### config.mk
export PLATFORM = ihp-sg13g2
export DESIGN_NAME = seq_alu_flat
export DESIGN_NICKNAME = d
export VERILOG_FILES = /design/src/rtl/seq_alu_pkg.sv /design/src/rtl/seq_alu_if.sv /design/src/rtl/seq_alu_divider.sv /design/src/rtl/seq_alu.sv /design/src/flat_wrapper.sv
export SDC_FILE = /design/constraint.sdc
export NUM_CORES = 1
export LEC_CHECK = 0
export ABC_CLOCK_PERIOD_IN_PS = 2460
export BUFFER_PORTS_ARGS = -buffer_cell sg13g2_buf_2
export CAP_MARGIN = 20
export CORE_ASPECT_RATIO = 1.1
export CORE_MARGIN = 20
export CORE_UTILIZATION = 35
export CTS_CLUSTER_SIZE = 4
export DETAILED_ROUTE_END_ITERATION = 12
export GPL_ROUTABILITY_DRIVEN = 0
export PLACE_DENSITY = 0.52
export SKIP_CTS_REPAIR_TIMING = 1
export SLEW_MARGIN = 20
export SYNTH_ARGS = -nofsm -noshare
export SYNTH_HDL_FRONTEND = slang
export SYNTH_SLANG_ARGS = --single-unit
### constraint.sdc
create_clock -name clk -period 2.46 [get_ports clk]
set_input_delay 0.492 -clock clk [delete_from_list [all_inputs] [get_ports clk]]
set_output_delay 0.492 -clock clk [all_outputs]
set_load 0.1 [all_outputs]
### src/rtl/seq_alu_pkg.sv
// Shared definitions for seq_alu: opcodes, flag bit positions, the reset flag value
// and the FSM state type.
package seq_alu_pkg;

  localparam logic [7:0] OP_ADD  = 8'h01;
  localparam logic [7:0] OP_SUB  = 8'h02;
  localparam logic [7:0] OP_MUL  = 8'h03;
  localparam logic [7:0] OP_DIV  = 8'h04;
  localparam logic [7:0] OP_INC  = 8'h05;
  localparam logic [7:0] OP_DEC  = 8'h06;
  localparam logic [7:0] OP_MOD  = 8'h07;
  localparam logic [7:0] OP_SHL  = 8'h08;
  localparam logic [7:0] OP_SHR  = 8'h09;
  localparam logic [7:0] OP_AND  = 8'h0A;
  localparam logic [7:0] OP_NAND = 8'h0B;
  localparam logic [7:0] OP_NOR  = 8'h0D;
  localparam logic [7:0] OP_NOT  = 8'h0E;
  localparam logic [7:0] OP_OR   = 8'h0F;
  localparam logic [7:0] OP_XNOR = 8'h10;
  localparam logic [7:0] OP_XOR  = 8'h11;
  localparam logic [7:0] OP_ROL  = 8'h12;
  localparam logic [7:0] OP_ROR  = 8'h13;

  localparam int FLAG_ZERO   = 0;
  localparam int FLAG_CARRY  = 1;
  localparam int FLAG_SIGN   = 2;
  localparam int FLAG_PARITY = 3;
  localparam int FLAG_INT    = 4;
  localparam int FLAG_DIR    = 5;
  localparam int FLAG_OVF    = 6;

  // Flags of an all-zero result: zero and even parity set.
  localparam logic [6:0] FLAGS_RESET = 7'b0001001;

  typedef enum logic [1:0] {
    IDLE,
    MUL,
    DIV
  } state_t;

endpackage

### src/rtl/seq_alu_if.sv
// Request/response bus of seq_alu; the ALU side uses the slave modport.
interface seq_alu_if #(
  parameter int WIDTH = 8
) ();
  logic             in_valid;
  logic             in_ready;
  logic [WIDTH-1:0] operand1;
  logic [WIDTH-1:0] operand2;
  logic [7:0]       ALU_sel;
  logic             out_valid;
  logic [WIDTH-1:0] operation_result;
  logic [6:0]       Flags;

  modport master (
    output in_valid, operand1, operand2, ALU_sel,
    input  in_ready, out_valid, operation_result, Flags
  );

  modport slave (
    input  in_valid, operand1, operand2, ALU_sel,
    output in_ready, out_valid, operation_result, Flags
  );
endinterface

### src/rtl/seq_alu_divider.sv
// Iterative unsigned restoring divider, one quotient bit per cycle. quotient and
// remainder show the final values combinationally in the cycle done is high.
module seq_alu_divider #(
  parameter int WIDTH = 8
) (
  input  logic             clk,
  input  logic             rst,
  input  logic             start,
  input  logic [WIDTH-1:0] dividend,
  input  logic [WIDTH-1:0] divisor,
  output logic             done,
  output logic [WIDTH-1:0] quotient,
  output logic [WIDTH-1:0] remainder
);
  localparam int CW = $clog2(WIDTH);
  localparam logic [CW-1:0] LAST = CW'(WIDTH - 1);

  logic             busy_q;
  logic [CW-1:0]    cnt_q;
  logic [WIDTH-1:0] quo_q;
  logic [WIDTH-1:0] rem_q;
  logic [WIDTH-1:0] den_q;
  logic [WIDTH:0]   shifted;
  logic             fits;

  always_comb begin
    shifted   = {rem_q, quo_q[WIDTH-1]};
    fits      = (shifted >= {1'b0, den_q});
    quotient  = {quo_q[WIDTH-2:0], fits};
    remainder = fits ? WIDTH'(shifted - {1'b0, den_q}) : shifted[WIDTH-1:0];
    done      = busy_q && (cnt_q == LAST);
  end

  always_ff @(posedge clk) begin
    if (rst) begin
      busy_q <= 1'b0;
      cnt_q  <= '0;
      quo_q  <= '0;
      rem_q  <= '0;
      den_q  <= '0;
    end else if (start) begin
      busy_q <= 1'b1;
      cnt_q  <= '0;
      quo_q  <= dividend;
      rem_q  <= '0;
      den_q  <= divisor;
    end else if (busy_q) begin
      quo_q  <= quotient;
      rem_q  <= remainder;
      cnt_q  <= done ? '0 : cnt_q + 1'b1;
      busy_q <= !done;
    end
  end
endmodule

### src/rtl/seq_alu.sv
// Sequential ALU: single-cycle ops, WIDTH-cycle shift-add multiply and, when the
// SEQ_ALU_DIV_EN macro is defined, a WIDTH-cycle restoring divide/modulo.
module seq_alu
  import seq_alu_pkg::*;
#(
  parameter int WIDTH = 8
) (
  input  logic     clk,
  input  logic     rst,
  seq_alu_if.slave bus
);
  localparam int CW = $clog2(WIDTH);
  localparam logic [CW-1:0] LAST = CW'(WIDTH - 1);
  localparam int M = WIDTH - 1;
  localparam logic [WIDTH:0] ONE_W = {{WIDTH{1'b0}}, 1'b1};

  state_t             state_q, state_d;
  logic [CW-1:0]      cnt_q;
  logic [2*WIDTH-1:0] prod_q;
  logic [WIDTH-1:0]   mcand_q;
  logic [WIDTH-1:0]   result_q;
  logic [6:0]         flags_q;
  logic               out_valid_q;
  logic               accept;

  logic [WIDTH:0]     alu_wide;
  logic [WIDTH-1:0]   alu_res;
  logic               alu_c, alu_o, alu_d;
  logic [WIDTH:0]     mul_sum;
  logic [2*WIDTH-1:0] mul_next;
  logic               fin, c_d, o_d, d_d;
  logic [WIDTH-1:0]   res_d;
  logic [6:0]         flags_d;

`ifdef SEQ_ALU_DIV_EN
  logic [7:0]       op_q;
  logic             is_div, div_start, div_done;
  logic [WIDTH-1:0] div_quo, div_rem;

  assign is_div    = (bus.ALU_sel == OP_DIV) || (bus.ALU_sel == OP_MOD);
  assign div_start = accept && is_div && (bus.operand2 != '0);

  seq_alu_divider #(.WIDTH(WIDTH)) u_divider (
    .clk      (clk),
    .rst      (rst),
    .start    (div_start),
    .dividend (bus.operand1),
    .divisor  (bus.operand2),
    .done     (div_done),
    .quotient (div_quo),
    .remainder(div_rem)
  );
`endif

  assign bus.in_ready         = (state_q == IDLE) && !rst;
  assign bus.out_valid        = out_valid_q;
  assign bus.operation_result = result_q;
  assign bus.Flags            = flags_q;
  assign accept               = bus.in_valid && bus.in_ready;

  always_comb begin
    alu_wide = '0;
    alu_res  = '0;
    alu_c    = 1'b0;
    alu_o    = 1'b0;
    alu_d    = 1'b0;
    case (bus.ALU_sel)
      OP_ADD: begin
        alu_wide = {1'b0, bus.operand1} + {1'b0, bus.operand2};
        alu_res  = alu_wide[M:0];
        alu_c    = alu_wide[WIDTH];
        alu_o    = (bus.operand1[M] == bus.operand2[M]) && (alu_res[M] != bus.operand1[M]);
      end
      OP_SUB: begin
        alu_wide = {1'b0, bus.operand1} - {1'b0, bus.operand2};
        alu_res  = alu_wide[M:0];
        alu_c    = alu_wide[WIDTH];
        alu_o    = (bus.operand1[M] != bus.operand2[M]) && (alu_res[M] != bus.operand1[M]);
      end
      OP_INC: begin
        alu_wide = {1'b0, bus.operand1} + ONE_W;
        alu_res  = alu_wide[M:0];
        alu_c    = alu_wide[WIDTH];
        alu_o    = (bus.operand1 == {1'b0, {M{1'b1}}});
      end
      OP_DEC: begin
        alu_wide = {1'b0, bus.operand1} - ONE_W;
        alu_res  = alu_wide[M:0];
        alu_c    = alu_wide[WIDTH];
        alu_o    = (bus.operand1 == {1'b1, {M{1'b0}}});
      end
      OP_SHL: begin
        alu_res = {bus.operand1[M-1:0], 1'b0};
        alu_c   = bus.operand1[M];
        alu_o   = bus.operand1[M] ^ bus.operand1[M-1];
        alu_d   = 1'b1;
      end
      OP_SHR: begin
        alu_res = {1'b0, bus.operand1[M:1]};
        alu_c   = bus.operand1[0];
      end
      OP_ROL: begin
        alu_res = {bus.operand1[M-1:0], bus.operand1[M]};
        alu_c   = bus.operand1[M];
      end
      OP_ROR: begin
        alu_res = {bus.operand1[0], bus.operand1[M:1]};
        alu_c   = bus.operand1[0];
      end
      OP_AND:  alu_res = bus.operand1 & bus.operand2;
      OP_NAND: alu_res = ~(bus.operand1 & bus.operand2);
      OP_NOR:  alu_res = ~(bus.operand1 | bus.operand2);
      OP_NOT:  alu_res = ~bus.operand1;
      OP_OR:   alu_res = bus.operand1 | bus.operand2;
      OP_XNOR: alu_res = ~(bus.operand1 ^ bus.operand2);
      OP_XOR:  alu_res = bus.operand1 ^ bus.operand2;
      default: alu_res = '0;
    endcase
  end

  // One shift-add step: the multiplier sits in the low half and shifts out as the
  // partial product grows into the high half.
  always_comb begin
    mul_sum  = {1'b0, prod_q[2*WIDTH-1:WIDTH]} + (prod_q[0] ? {1'b0, mcand_q} : '0);
    mul_next = {mul_sum, prod_q[WIDTH-1:1]};
  end

  always_comb begin
    state_d = state_q;
    fin     = 1'b0;
    res_d   = '0;
    c_d     = 1'b0;
    o_d     = 1'b0;
    d_d     = 1'b0;
    case (state_q)
      IDLE: begin
        if (accept) begin
          if (bus.ALU_sel == OP_MUL) begin
            state_d = MUL;
`ifdef SEQ_ALU_DIV_EN
          end else if (is_div && (bus.operand2 != '0)) begin
            state_d = DIV;
          end else if (is_div) begin
            fin   = 1'b1;
            res_d = (bus.ALU_sel == OP_DIV) ? '1 : bus.operand1;
            o_d   = 1'b1;
`endif
          end else begin
            fin   = 1'b1;
            res_d = alu_res;
            c_d   = alu_c;
            o_d   = alu_o;
            d_d   = alu_d;
          end
        end
      end
      MUL: begin
        if (cnt_q == LAST) begin
          state_d = IDLE;
          fin     = 1'b1;
          res_d   = mul_next[WIDTH-1:0];
          c_d     = |mul_next[2*WIDTH-1:WIDTH];
          o_d     = |mul_next[2*WIDTH-1:WIDTH];
        end
      end
      DIV: begin
`ifdef SEQ_ALU_DIV_EN
        if (div_done) begin
          state_d = IDLE;
          fin     = 1'b1;
          res_d   = (op_q == OP_MOD) ? div_rem : div_quo;
        end
`else
        state_d = IDLE;
`endif
      end
      default: state_d = IDLE;
    endcase

    flags_d              = '0;
    flags_d[FLAG_ZERO]   = (res_d == '0);
    flags_d[FLAG_CARRY]  = c_d;
    flags_d[FLAG_SIGN]   = res_d[M];
    flags_d[FLAG_PARITY] = ~^res_d;
    flags_d[FLAG_INT]    = 1'b0;
    flags_d[FLAG_DIR]    = d_d;
    flags_d[FLAG_OVF]    = o_d;
  end

  always_ff @(posedge clk) begin
    if (rst) begin
      state_q     <= IDLE;
      cnt_q       <= '0;
      prod_q      <= '0;
      mcand_q     <= '0;
      out_valid_q <= 1'b0;
      result_q    <= '0;
      flags_q     <= FLAGS_RESET;
`ifdef SEQ_ALU_DIV_EN
      op_q        <= '0;
`endif
    end else begin
      state_q     <= state_d;
      out_valid_q <= fin;
      if (fin) begin
        result_q <= res_d;
        flags_q  <= flags_d;
      end
      if (accept) begin
        prod_q  <= {{WIDTH{1'b0}}, bus.operand2};
        mcand_q <= bus.operand1;
        cnt_q   <= '0;
`ifdef SEQ_ALU_DIV_EN
        op_q    <= bus.ALU_sel;
`endif
      end else if (state_q == MUL) begin
        prod_q <= mul_next;
        cnt_q  <= (cnt_q == LAST) ? '0 : cnt_q + 1'b1;
      end
    end
  end
endmodule
### src/flat_wrapper.sv
// flat-port wrapper written by rule: the top's interface ports become plain ports
module seq_alu_flat import seq_alu_pkg::*;
#(
  parameter int WIDTH = 8
)
  (clk, rst, bus_in_valid, bus_operand1, bus_operand2, bus_ALU_sel, bus_in_ready, bus_out_valid, bus_operation_result, bus_Flags);
  seq_alu_if #(.WIDTH(WIDTH)) bus_i ();
  input  logic clk;
  input  logic rst;
  input wire logic [$bits(bus_i.in_valid)-1:0] bus_in_valid;
  input wire logic [$bits(bus_i.operand1)-1:0] bus_operand1;
  input wire logic [$bits(bus_i.operand2)-1:0] bus_operand2;
  input wire logic [$bits(bus_i.ALU_sel)-1:0] bus_ALU_sel;
  output wire logic [$bits(bus_i.in_ready)-1:0] bus_in_ready;
  output wire logic [$bits(bus_i.out_valid)-1:0] bus_out_valid;
  output wire logic [$bits(bus_i.operation_result)-1:0] bus_operation_result;
  output wire logic [$bits(bus_i.Flags)-1:0] bus_Flags;
  assign bus_i.in_valid = bus_in_valid;
  assign bus_i.operand1 = bus_operand1;
  assign bus_i.operand2 = bus_operand2;
  assign bus_i.ALU_sel = bus_ALU_sel;
  assign bus_in_ready = bus_i.in_ready;
  assign bus_out_valid = bus_i.out_valid;
  assign bus_operation_result = bus_i.operation_result;
  assign bus_Flags = bus_i.Flags;
  seq_alu #(.WIDTH(WIDTH)) u_core (.clk(clk), .rst(rst), .bus(bus_i));
endmodule
After elaboration in Yosys (flattened, before gate mapping). Index checks and enable logic that the tools add are counted.

Bitwise logic cells: 8. $add $sub $neg: 6. Reduce and logical (&&, ||, !) cells: 14. Eq/ne operators: 27. Mux-type cells: 30.

Operators with widths (count): 8-bit one-hot mux with 15 select lines (1); 8-bit by 4-bit == test with 1-bit output (second input constant) (7); 8-bit two-way mux (6); 8-bit by 5-bit == test with 1-bit output (second input constant) (4); 8-bit NOT (4); 8-bit by 8-bit adder with 9-bit output (2); 8-bit by 2-bit == test with 1-bit output (second input constant) (2); 8-bit by 3-bit == test with 1-bit output (second input constant) (2); 8-bit one-hot mux with 2 select lines (1); 1-bit two-way mux (12); 8-bit by 1-bit adder with 9-bit output (second input constant) (1); 8-bit by 1-bit subtractor with 9-bit output (second input constant) (1); 8-bit by 8-bit subtractor with 9-bit output (1); 8-bit bitwise AND (1); 8-bit by 1-bit == test with 1-bit output (second input constant) (1); 8-bit by 7-bit == test with 1-bit output (second input constant) (1); 8-bit == test (second input constant) (1); 8-bit logical NOT (1); 8-bit bitwise OR (1); 8-bit OR reduction (1); 8-bit XNOR reduction (1); 8-bit bitwise XOR (1); 2-bit two-way mux (3); 1-bit one-hot mux with 2 select lines (3); 18 further kinds (26).

Input port bits: 27. Bits in registers: 44.

Logic depth before layout (Yosys ltp). Gate-level depths: netlist of run 1.

Depth in word-level cells: 7. Mapped depth: 14. Depth with buffers taken out: 11.

Least setup slack after synthesis of run 1. OpenSTA, ideal clock, no wires.

Path kind: input to register. From: input port rst. To: register u_core.flags_q[3] (netlist: u_core.bus.Flags[3]). Arrival: 2.510 ns. Setup slack: -0.172 ns. Stages on the path: 13. Buffers on the path: 2. Cells stage by stage: buf_1 -> nor2_1 -> and2_1 -> buf_1 -> and2_1 -> a22oi_1 -> and4_1 -> or3_1 -> and4_1 -> o21ai_1 -> and3_1 -> nor3_2 -> or3_1.

Longest elaborated chain between the ends: 6. Elaborated cells between the ends (all ways): 8. Classes of those cells: mux: 4; reduce/logical: 4.

RTL lines: start, declared (RTL line flat_wrapper.sv:9) `input logic rst;`; 1-bit logical NOT * (RTL line seq_alu.sv:55) `assign bus.in_ready = (state_q == IDLE) && !rst;`; 1-bit logical AND * (RTL line seq_alu.sv:55); via bus_in_ready (RTL line flat_wrapper.sv:14) `output wire logic [$bits(bus_i.in_ready)-1:0] bus_in_ready;`; 1-bit logical AND * (RTL line seq_alu.sv:59) `assign accept = bus.in_valid && bus.in_ready;`; 8-bit two-way mux (RTL line seq_alu.sv:137) `if (accept) begin`; 8-bit one-hot mux with 2 select lines (RTL line seq_alu.sv:135) `case (state_q)`; 8-bit XNOR reduction (RTL line seq_alu.sv:184) `flags_d[FLAG_PARITY] = ~^res_d;`; end signal, assigned (RTL line seq_alu.sv:207) `flags_q <= flags_d;`; end, declared (RTL line seq_alu.sv:22) `logic [6:0] flags_q;`.

Mark *: on every way through the listed nets, which the timed path passes. The rest lies on a longest branch. A chain may end at the register's enable or synchronous reset.

Final worst setup path of run 1.
From: input port bus_ALU_sel[6]. To: register u_core.flags_q[3] (netlist: u_core.bus.Flags[3]).

Longest elaborated chain between the ends: 6. Elaborated cells between the ends (all ways): 24. Classes of those cells: eq/ne: 16; mux: 7; reduce/logical: 1.

RTL lines: start, declared (RTL line flat_wrapper.sv:13) `input wire logic [$bits(bus_i.ALU_sel)-1:0] bus_ALU_sel;`; 8-bit by 5-bit == test with 1-bit output, or another cell as far along (RTL line seq_alu.sv:67) `case (bus.ALU_sel)`; 8-bit one-hot mux with 15 select lines (RTL line seq_alu.sv:67); 8-bit two-way mux (RTL line seq_alu.sv:138) `if (bus.ALU_sel == OP_MUL) begin`; 8-bit two-way mux (RTL line seq_alu.sv:137); 8-bit one-hot mux with 2 select lines (RTL line seq_alu.sv:135); 8-bit XNOR reduction (RTL line seq_alu.sv:184).

Parallel ways exist; a longest one is shown, timed or not.

==> results.md, run 1 <==
* Status: completed
* Fin. Hold Viols at 0
* R2R Path Start: u_core.prod_q[8]$_SDFFE_PP0P_
* RSZ-0062 raised after global routing: no
* TritonCTS buffer count at 9
* H-tree levels at 3
* Critical Path Slowest Stage Cell: or4_1
* Number of synthesis warnings at 1
* Via density per instance at 6.454
* Period minus WS final at 2.351 ns
* Dominant cell type by area after synthesis: dfrbpq_1
* Clock Pin Slew Worst Setup and Hold Paths at 0.03 ns
* Initial DRC count at about 260
* Yosys top cell area share at a little under a quarter
* # DRC at 0
* IO Port Bufs at 42
* Clk sink count at 42
* Antenna-violating nets left at 0
* P per Cell Area at 181.5 nW/um^2
* Grt total ovfl at 0
* Ratio of cells with drive above 1 in the final layout at between 10% and 20%
* Worst reg2reg endpoint: u_core.prod_q[15]$_SDFFE_PP0P_
* Hold_ws at 0.2986 ns
* HPWL after detailed placement at between 20000 and 25000 um
* Final net count at 918
* Largest net degree at the start of global routing at 9
* Post-synth cell types at 39
* Skew-Pair Late Insertion Delay at 0.18 ns
* Num ports at 44
* Routed wire per std cell at 27.00 um
* Mapped cell area at roughly 8800 um^2
* Worst Path Arrival at 2.41 ns
* Clock Tree Buf Depth at 2
* Cells after Synth at 741
* N_taps at 0
* DR vias at 5776
* Initial antenna violation count at 0
* Slew at the pin closest to its max-slew limit at between 0.3 and 0.4 ns
* Initial Util at a little over a third
* Die height at 206.5 um
* Maxcap violations at 0
* Worst Hold Launch: u_core.bus.operation_result[2]$_SDFFE_PP0P_
* Critical Path, Cell by Cell: buf_2 -> or4_1 -> buf_4 -> buf_8 -> nor4_2 -> a21o_1 -> o21ai_1 -> a22oi_1 -> o21ai_1 -> xor2_1 -> or3_2 -> a21oi_1 -> nor3_2 -> or3_1
* Setup Viol. Count Final at 0
* Critical path type: in -> reg
* WHS Path Cells at 2
* Grt Metal2 use at 20.46%
* Mean post-synth cell area at about 12 um^2
* Final WS setup at roughly 0.11 ns
* Crit. End Element: register
* Die Area at around 40000 um^2
* Metal3 Use GR at 12.67%
* Core outline area at between 20000 and 25000 um^2
* Die Width at 191.4 um
* CTS tree: built
* Slowest stage delay, CP at 0.24 ns
* CP bufs+invs at 3
* # diodes at 0
* Detailed Route WL at ~24000 um
* Tot GR Track Use at roughly 8.3%
* Critical Path Most Common Cell: o21ai_1
* Fmax at 0.4254 GHz
* Initial DRT Pass Iterations at 4
* Worst-path fanout max at 8
* GRT Metal4 Usage at 0.9381%
* Tot Pwr at 1834 uW
* Clock Tree Root: buf_8
* Reg2reg setup slack at 0.48 ns
* Max-fanout violation count at 0
* Max Slew Vio Count at 0
* Post-synthesis register bit count at 42
* Post-synthesis sequential area ratio at 23.33%
* Min-Delay Endpoint: u_core.bus.operation_result[2]$_SDFFE_PP0P_
* Worst Path Required at 2.52 ns
* First-pass GRT wire length at 37580 um
* Pleak at 0.9159 uW
* Vias in the first global route at about 5.7k
* Min-Delay Path Class: reg -> reg
* Pre-CTS worst setup slack at -0.07389 ns
* Setup crit start kind: input port
* VDD IR max at between 0.003 and 0.004 V
* Max-slew headroom at 86.11%
* Core Rows at 43
* Synth top area cells: dfrbpq_1, o21ai_1, a21oi_1
* Gr busiest metal: Metal2
* Final cycle utilization of the critical path at 95.55%
* Fillers at 1668
* Cell family with the largest share of critical-path delay: simple AND/OR/NAND/NOR gates
* Area delta synth->final at 14.56%
* Clock skew at approximately 0.004 ns
* Reg2Reg Depth at 11
==> routing by layer <==
| metal | wire length (um) | vias to the layer above | part of all wire, % |
|---|---|---|---|
| Metal5 | 0 | - | 0 |
| Metal4 | 1596 | 0 | 6.6 |
| Metal3 | 10710 | 211 | 44 |
| Metal2 | 11860 | 2672 | 49 |
| Metal1 | - | 2893 | - |
==> sequential cells by signal, summed over array words and instances, names as in the netlist <==
| name | flops |
|---|---|
| u_core.prod_q | 16 |
| u_core.mcand_q | 8 |
| u_core.bus.operation_result | 7 |
| u_core.bus.Flags | 6 |
| u_core.cnt_q | 3 |
| u_core.bus.out_valid | 1 |
| u_core.state_q | 1 |
==> stage by stage <==
stage	util [%]	cells	area (um^2)	setup TNS, ns
floorplan	-	782	9121	0
detailed placement	40.01	879	9801	-0.07389
global placement	40.01	879	9801	-0.07921
global route	41.25	895	10100	0
CTS	41.01	894	10050	0
finish	41.25	895	10100	0
==> how the worst max path moves through the flow <==
stage	slack, ns	depth (start not counted)	end	startpoint
finish	0.11	14	u_core.bus.Flags[3]$_SDFFE_PP1P_	bus_ALU_sel[6]
global route	0.01	14	u_core.bus.Flags[3]$_SDFFE_PP1P_	bus_operand1[2]
CTS	0.11	14	u_core.bus.Flags[3]$_SDFFE_PP1P_	bus_ALU_sel[6]
detailed placement	-0.07	14	u_core.bus.Flags[3]$_SDFFE_PP1P_	bus_ALU_sel[6]
global placement	-0.08	14	u_core.bus.Flags[3]$_SDFFE_PP1P_	bus_ALU_sel[6]
floorplan	0.17	13	u_core.bus.Flags[3]$_SDFFE_PP1P_	rst
==> synth_stat cells, drive strengths merged <==
library cell / count
and3: 9
nor4: 20
and2: 17
nand4: 17
inv: 26
mux2: 7
nand2: 76
or4: 3
nand2b: 31
tielo: 1
or2: 16
or3: 10
nand3: 27
a21oi: 71
xnor2: 17
nand3b: 11
nor2: 71
tiehi: 1
o21ai: 73
a21o: 12
a221oi: 21
buf: 73
xor2: 9
nor2b: 17
dfrbpq: 42
and4: 9
nor3: 35
a22oi: 19
==> layout make-up <==
type | instances | area (um^2) | share of cell area [%]
multi-input combinational | 598 | 5957 | 58.95
sequential | 42 | 2058 | 20.36
timing repair buffer | 171 | 1390 | 13.75
tie | 43 | 312.1 | 3.089
clock buffer | 9 | 212.3 | 2.101
inverter | 26 | 143.3 | 1.419
clock inverter | 6 | 32.66 | 0.3232
==> report_power, final <==
part           switching [uW]  internal (uW)
Combinational             263            138
Clock                     185            276
Sequential               16.4            954
Total                     464           1370
==> kinds of logic after synthesis <==
| family | share of synthesized area, % |
|---|---|
| multiplexers | 1.440 |
| AND/OR/NAND/NOR | 38.86 |
| XOR/XNOR | 4.279 |
| AO/OA/AOI/OAI | 22.33 |
| buffers and inverters | 9.587 |
| other | 0.1646 |
| flip-flops | 23.33 |
==> cell usage in the layout (no fill, tap or decap) <==
cell type,n
nor2_1,69
and2_1,17
nor3_1,29
buf_2,56
and4_1,9
nor2_2,2
nor4_1,11
a221oi_1,21
nor3_2,6
nand2b_1,30
xor2_1,9
or3_2,1
or3_1,9
nor4_2,9
buf_8,11
or4_1,3
a21o_1,12
nand2_2,1
mux2_1,7
nand2_1,75
dfrbpq_1,42
tielo,1
xnor2_1,17
inv_2,1
nor2b_1,17
buf_4,2
buf_1,111
a22oi_1,19
o21ai_1,73
inv_1,31
nand2b_2,1
tiehi,42
or2_1,16
nand4_1,17
nand3_1,27
a21oi_1,71
and3_1,9
nand3b_1,11
==> worst min-delay path, stage by stage, from the launching register on <==
cell and delay, ns:
dfrbpq_1 0.17, nand2_1 0.04, a21oi_1 0.05
No activity file was read; power rests on OpenSTA's default activity.
==> inputs of run 2 (changes only) <==
- ABC_CLOCK_PERIOD_IN_PS: 2460 -> 2900
- CORE_UTILIZATION: 35 -> 60
- PLACE_DENSITY: 0.52 -> 0.81
- clock period: 2.46 -> 2.9 ns (I/O delays scaled with it)
==> results.md, run 2 (synthesis results as in run 1) <==
* Worst Path Required at 3.01 ns (+0.49 ns)
* Status: completed
* Total negative slack at 0 ns (unchanged)
* Multi-input logic area at 5902 um^2 (-0.91%)
* # DRC at 0 (unchanged)
* Max Slew Vio Count at 0 (unchanged)
* Initial antenna violation count at 0 (unchanged)
* TritonCTS buffer count at 9 (unchanged)
* Pleak at 0.2994 uW (-67%)
* Register share of total power at 58.4% (+5.5 points)
* Core outline area at 13930 um^2 (-43%)
* # diodes at 0 (unchanged)
* Biggest register: u_core.prod_q
* Clock power frac at 18.6% (-6.6 points)
* Setup Viol. Count Final at 0 (unchanged)
* CTS tree: built
* Sw Share at 26.60% (+1.3 points)
* WL Metal3 at 8989 um (-16%)
* Clk sink count at 42 (unchanged)
* Worst-path fanout max at 8 (unchanged)
* Final Cell Area at 9536 um^2 (-5.6%)
* RSZ-0062 raised after global routing: no
* Final net count at 868 (-5.4%)
* Initial DRC count at 715 (+170%)
* Die Width at 155.6 um (-19%)
* Num ports at 44 (unchanged)
* Clock Tree Root: buf_4
* Fmax at 0.3815 GHz
* H-tree levels at 3 (unchanged)
* Tot GR Track Use at 11.54% (+3.3 points)
* Core Rows at 32 (-26%)
* Largest net degree at the start of global routing at 9 (unchanged)
* Min-Delay Endpoint: u_core.bus.Flags[5]$_SDFFE_PP0P_
* Maxcap violations at 0 (unchanged)
* Area delta synth->final at 8.126%
* Crit. End Element: register
* Final WS setup at 0.2789 ns (+0.1696 ns)
* Detailed Route WL at 22280 um (-7.8%)
* Register area at 2058 um^2 (unchanged)
* Ratio of cells with drive above 1 in the final layout at 8.047% (-2.0 points)
* HPWL after detailed placement at 18320 um (-8.8%)
* VDD IR max at 0.003153 V (+1.7%)
* Largest register FFs at 16 (unchanged)
* DR vias at 6009 (+4.0%)
* WHS Path Cells at 2 (unchanged)
* Clock Tree Buf Depth at 2 (unchanged)
* Slew at the pin closest to its max-slew limit at 0.3669 ns (+0.01868 ns)
* First-pass GRT wire length at 35160 um (-6.4%)
* Commonest non-fill, non-tap cell in the layout: buf_1
* Worst reg2reg endpoint: u_core.bus.Flags[3]$_SDFFE_PP1P_
* Psw at 374.1 uW (-19%)
* Vias in the first global route at 5422 (-5.5%)
* Reg2reg setup slack at 0.70 ns (+0.22 ns)
* Period minus WS final at 2.621 ns
* Antenna-violating nets left at 0 (unchanged)
* Comb pwr share at 23.0% (+1.1 points)
* Max-fanout violation count at 0 (unchanged)
* Min-Delay Path Class: reg -> reg
* Final cycle utilization of the critical path at 90.38%
* Routed wire per std cell at 26.36 um (-2.4%)
* Int Pwr at 1032 uW (-25%)
* P per Cell Area at 147.5 nW/um^2 (-19%)
* N_taps at 0 (unchanged)
* Most frequent cells in the layout: buf_1, nand2_1, o21ai_1, a21oi_1, nor2_1
* Skew-Pair Late Insertion Delay at 0.23 ns (+0.05 ns)
* Initial Util at 63.29% (+27 points)
* Grt total ovfl at 0 (unchanged)
* Worst Hold Launch: u_core.bus.Flags[5]$_SDFFE_PP0P_
* Fillers at 793 (-52%)
* Reg2Reg Depth at 12 (+1)
* Clock Pin Slew Worst Setup and Hold Paths at 0.05 ns (+0.02 ns)
* IO Port Bufs at 42 (unchanged)
* Via density per instance at 7.111 (+10%)
* Pre-CTS worst setup slack at 0.1213 ns (+0.1952 ns)
* Die Area at 26010 um^2 (-34%)
* Clock skew at 0.004824 ns (+0.0009366 ns)
* Die height at 167.2 um (-19%)
* Worst Path Arrival at 2.73 ns (+0.32 ns)
* Hold_ws at 0.3090 ns (+0.01036 ns)
* Wire length on Metal2 at 10470 um (-12%)
* Max-slew headroom at 85.37% (-0.74 points)
* Critical path type: in -> reg
* Fin. Hold Viols at 0 (unchanged)
* Initial DRT Pass Iterations at 5 (+1)
* Cell Area, Placed at 9373 um^2 (-4.4%)
* R2R Path Start: u_core.state_q[0]$_SDFFE_PP0P_
* Metal4 WL post-DR at 2785 um (+74%)
* Tot Pwr at 1407 uW (-23%)
* Setup crit start kind: input port
==> run 2: cell count changes in the layout (fill, tap and decap cells not counted), moves of 4 or more <==
| cell | before | now |
|---|---|---|
| buf_1 | 111 | 77 |
| buf_4 | 2 | 9 |
| buf_8 | 11 | 0 |
| nor4_2 | 9 | 5 |
| buf_2 | 56 | 44 |
| nor4_1 | 11 | 15 |
==> run 2: layer usage <==
layer	global-route usage [%]	vias to the layer above	part of all wire, %
Metal5	0	-	0.12
Metal4	0.8705	6	13
Metal2	31.15	2752	47
Metal3	15.95	458	40
Metal1	-	2793	-
==> run 2: layout make-up <==
| type | count | area share, % |
|---|---|---|
| multi-input combinational | 598 | 61.89 |
| sequential | 42 | 21.58 |
| timing repair buffer | 121 | 10.05 |
| tie | 43 | 3.272 |
| inverter | 26 | 1.503 |
| clock buffer | 9 | 1.370 |
| clock inverter | 6 | 0.3425 |
==> run 2: how the worst max path moves through the flow <==
| stage | startpoint | end | depth (start not counted) |
|---|---|---|---|
| floorplan | rst | u_core.bus.Flags[3]$_SDFFE_PP1P_ | 13 |
| global placement | bus_ALU_sel[6] | u_core.bus.Flags[3]$_SDFFE_PP1P_ | 13 |
| detailed placement | bus_ALU_sel[6] | u_core.bus.Flags[3]$_SDFFE_PP1P_ | 13 |
| CTS | bus_ALU_sel[6] | u_core.bus.Flags[3]$_SDFFE_PP1P_ | 13 |
| global route | bus_ALU_sel[6] | u_core.bus.Flags[3]$_SDFFE_PP1P_ | 13 |
| finish | bus_ALU_sel[6] | u_core.bus.Flags[3]$_SDFFE_PP1P_ | 13 |
==> run 2: metrics by stage <==
stage          util (%)  std cells
2_1_floorplan         -        782
3_3_place_gp      67.27        830
3_5_place_dp      67.27        830
4_1_cts           68.44        845
5_1_grt           68.44        845
6_report          68.44        845
==> run 2: power by group through the flow <==
stage	clock (uW)	sequential, uW	combinational, uW
finish	262	821	324
global route	286	822	350
CTS	268	821	316
detailed placement	0	831	315
global placement	0	830	305
floorplan	0	856	214
==> run 2: worst max-delay path: stages <==
cell      delay [ns]
buf_2           0.08
or4_1           0.33
buf_1           0.19
nor3_2          0.31
nand2_2         0.11
a221oi_1        0.17
nor4_1          0.07
a22oi_1         0.19
xor2_1          0.16
or3_2           0.23
a21oi_1         0.10
nor3_2          0.05
or3_1           0.16
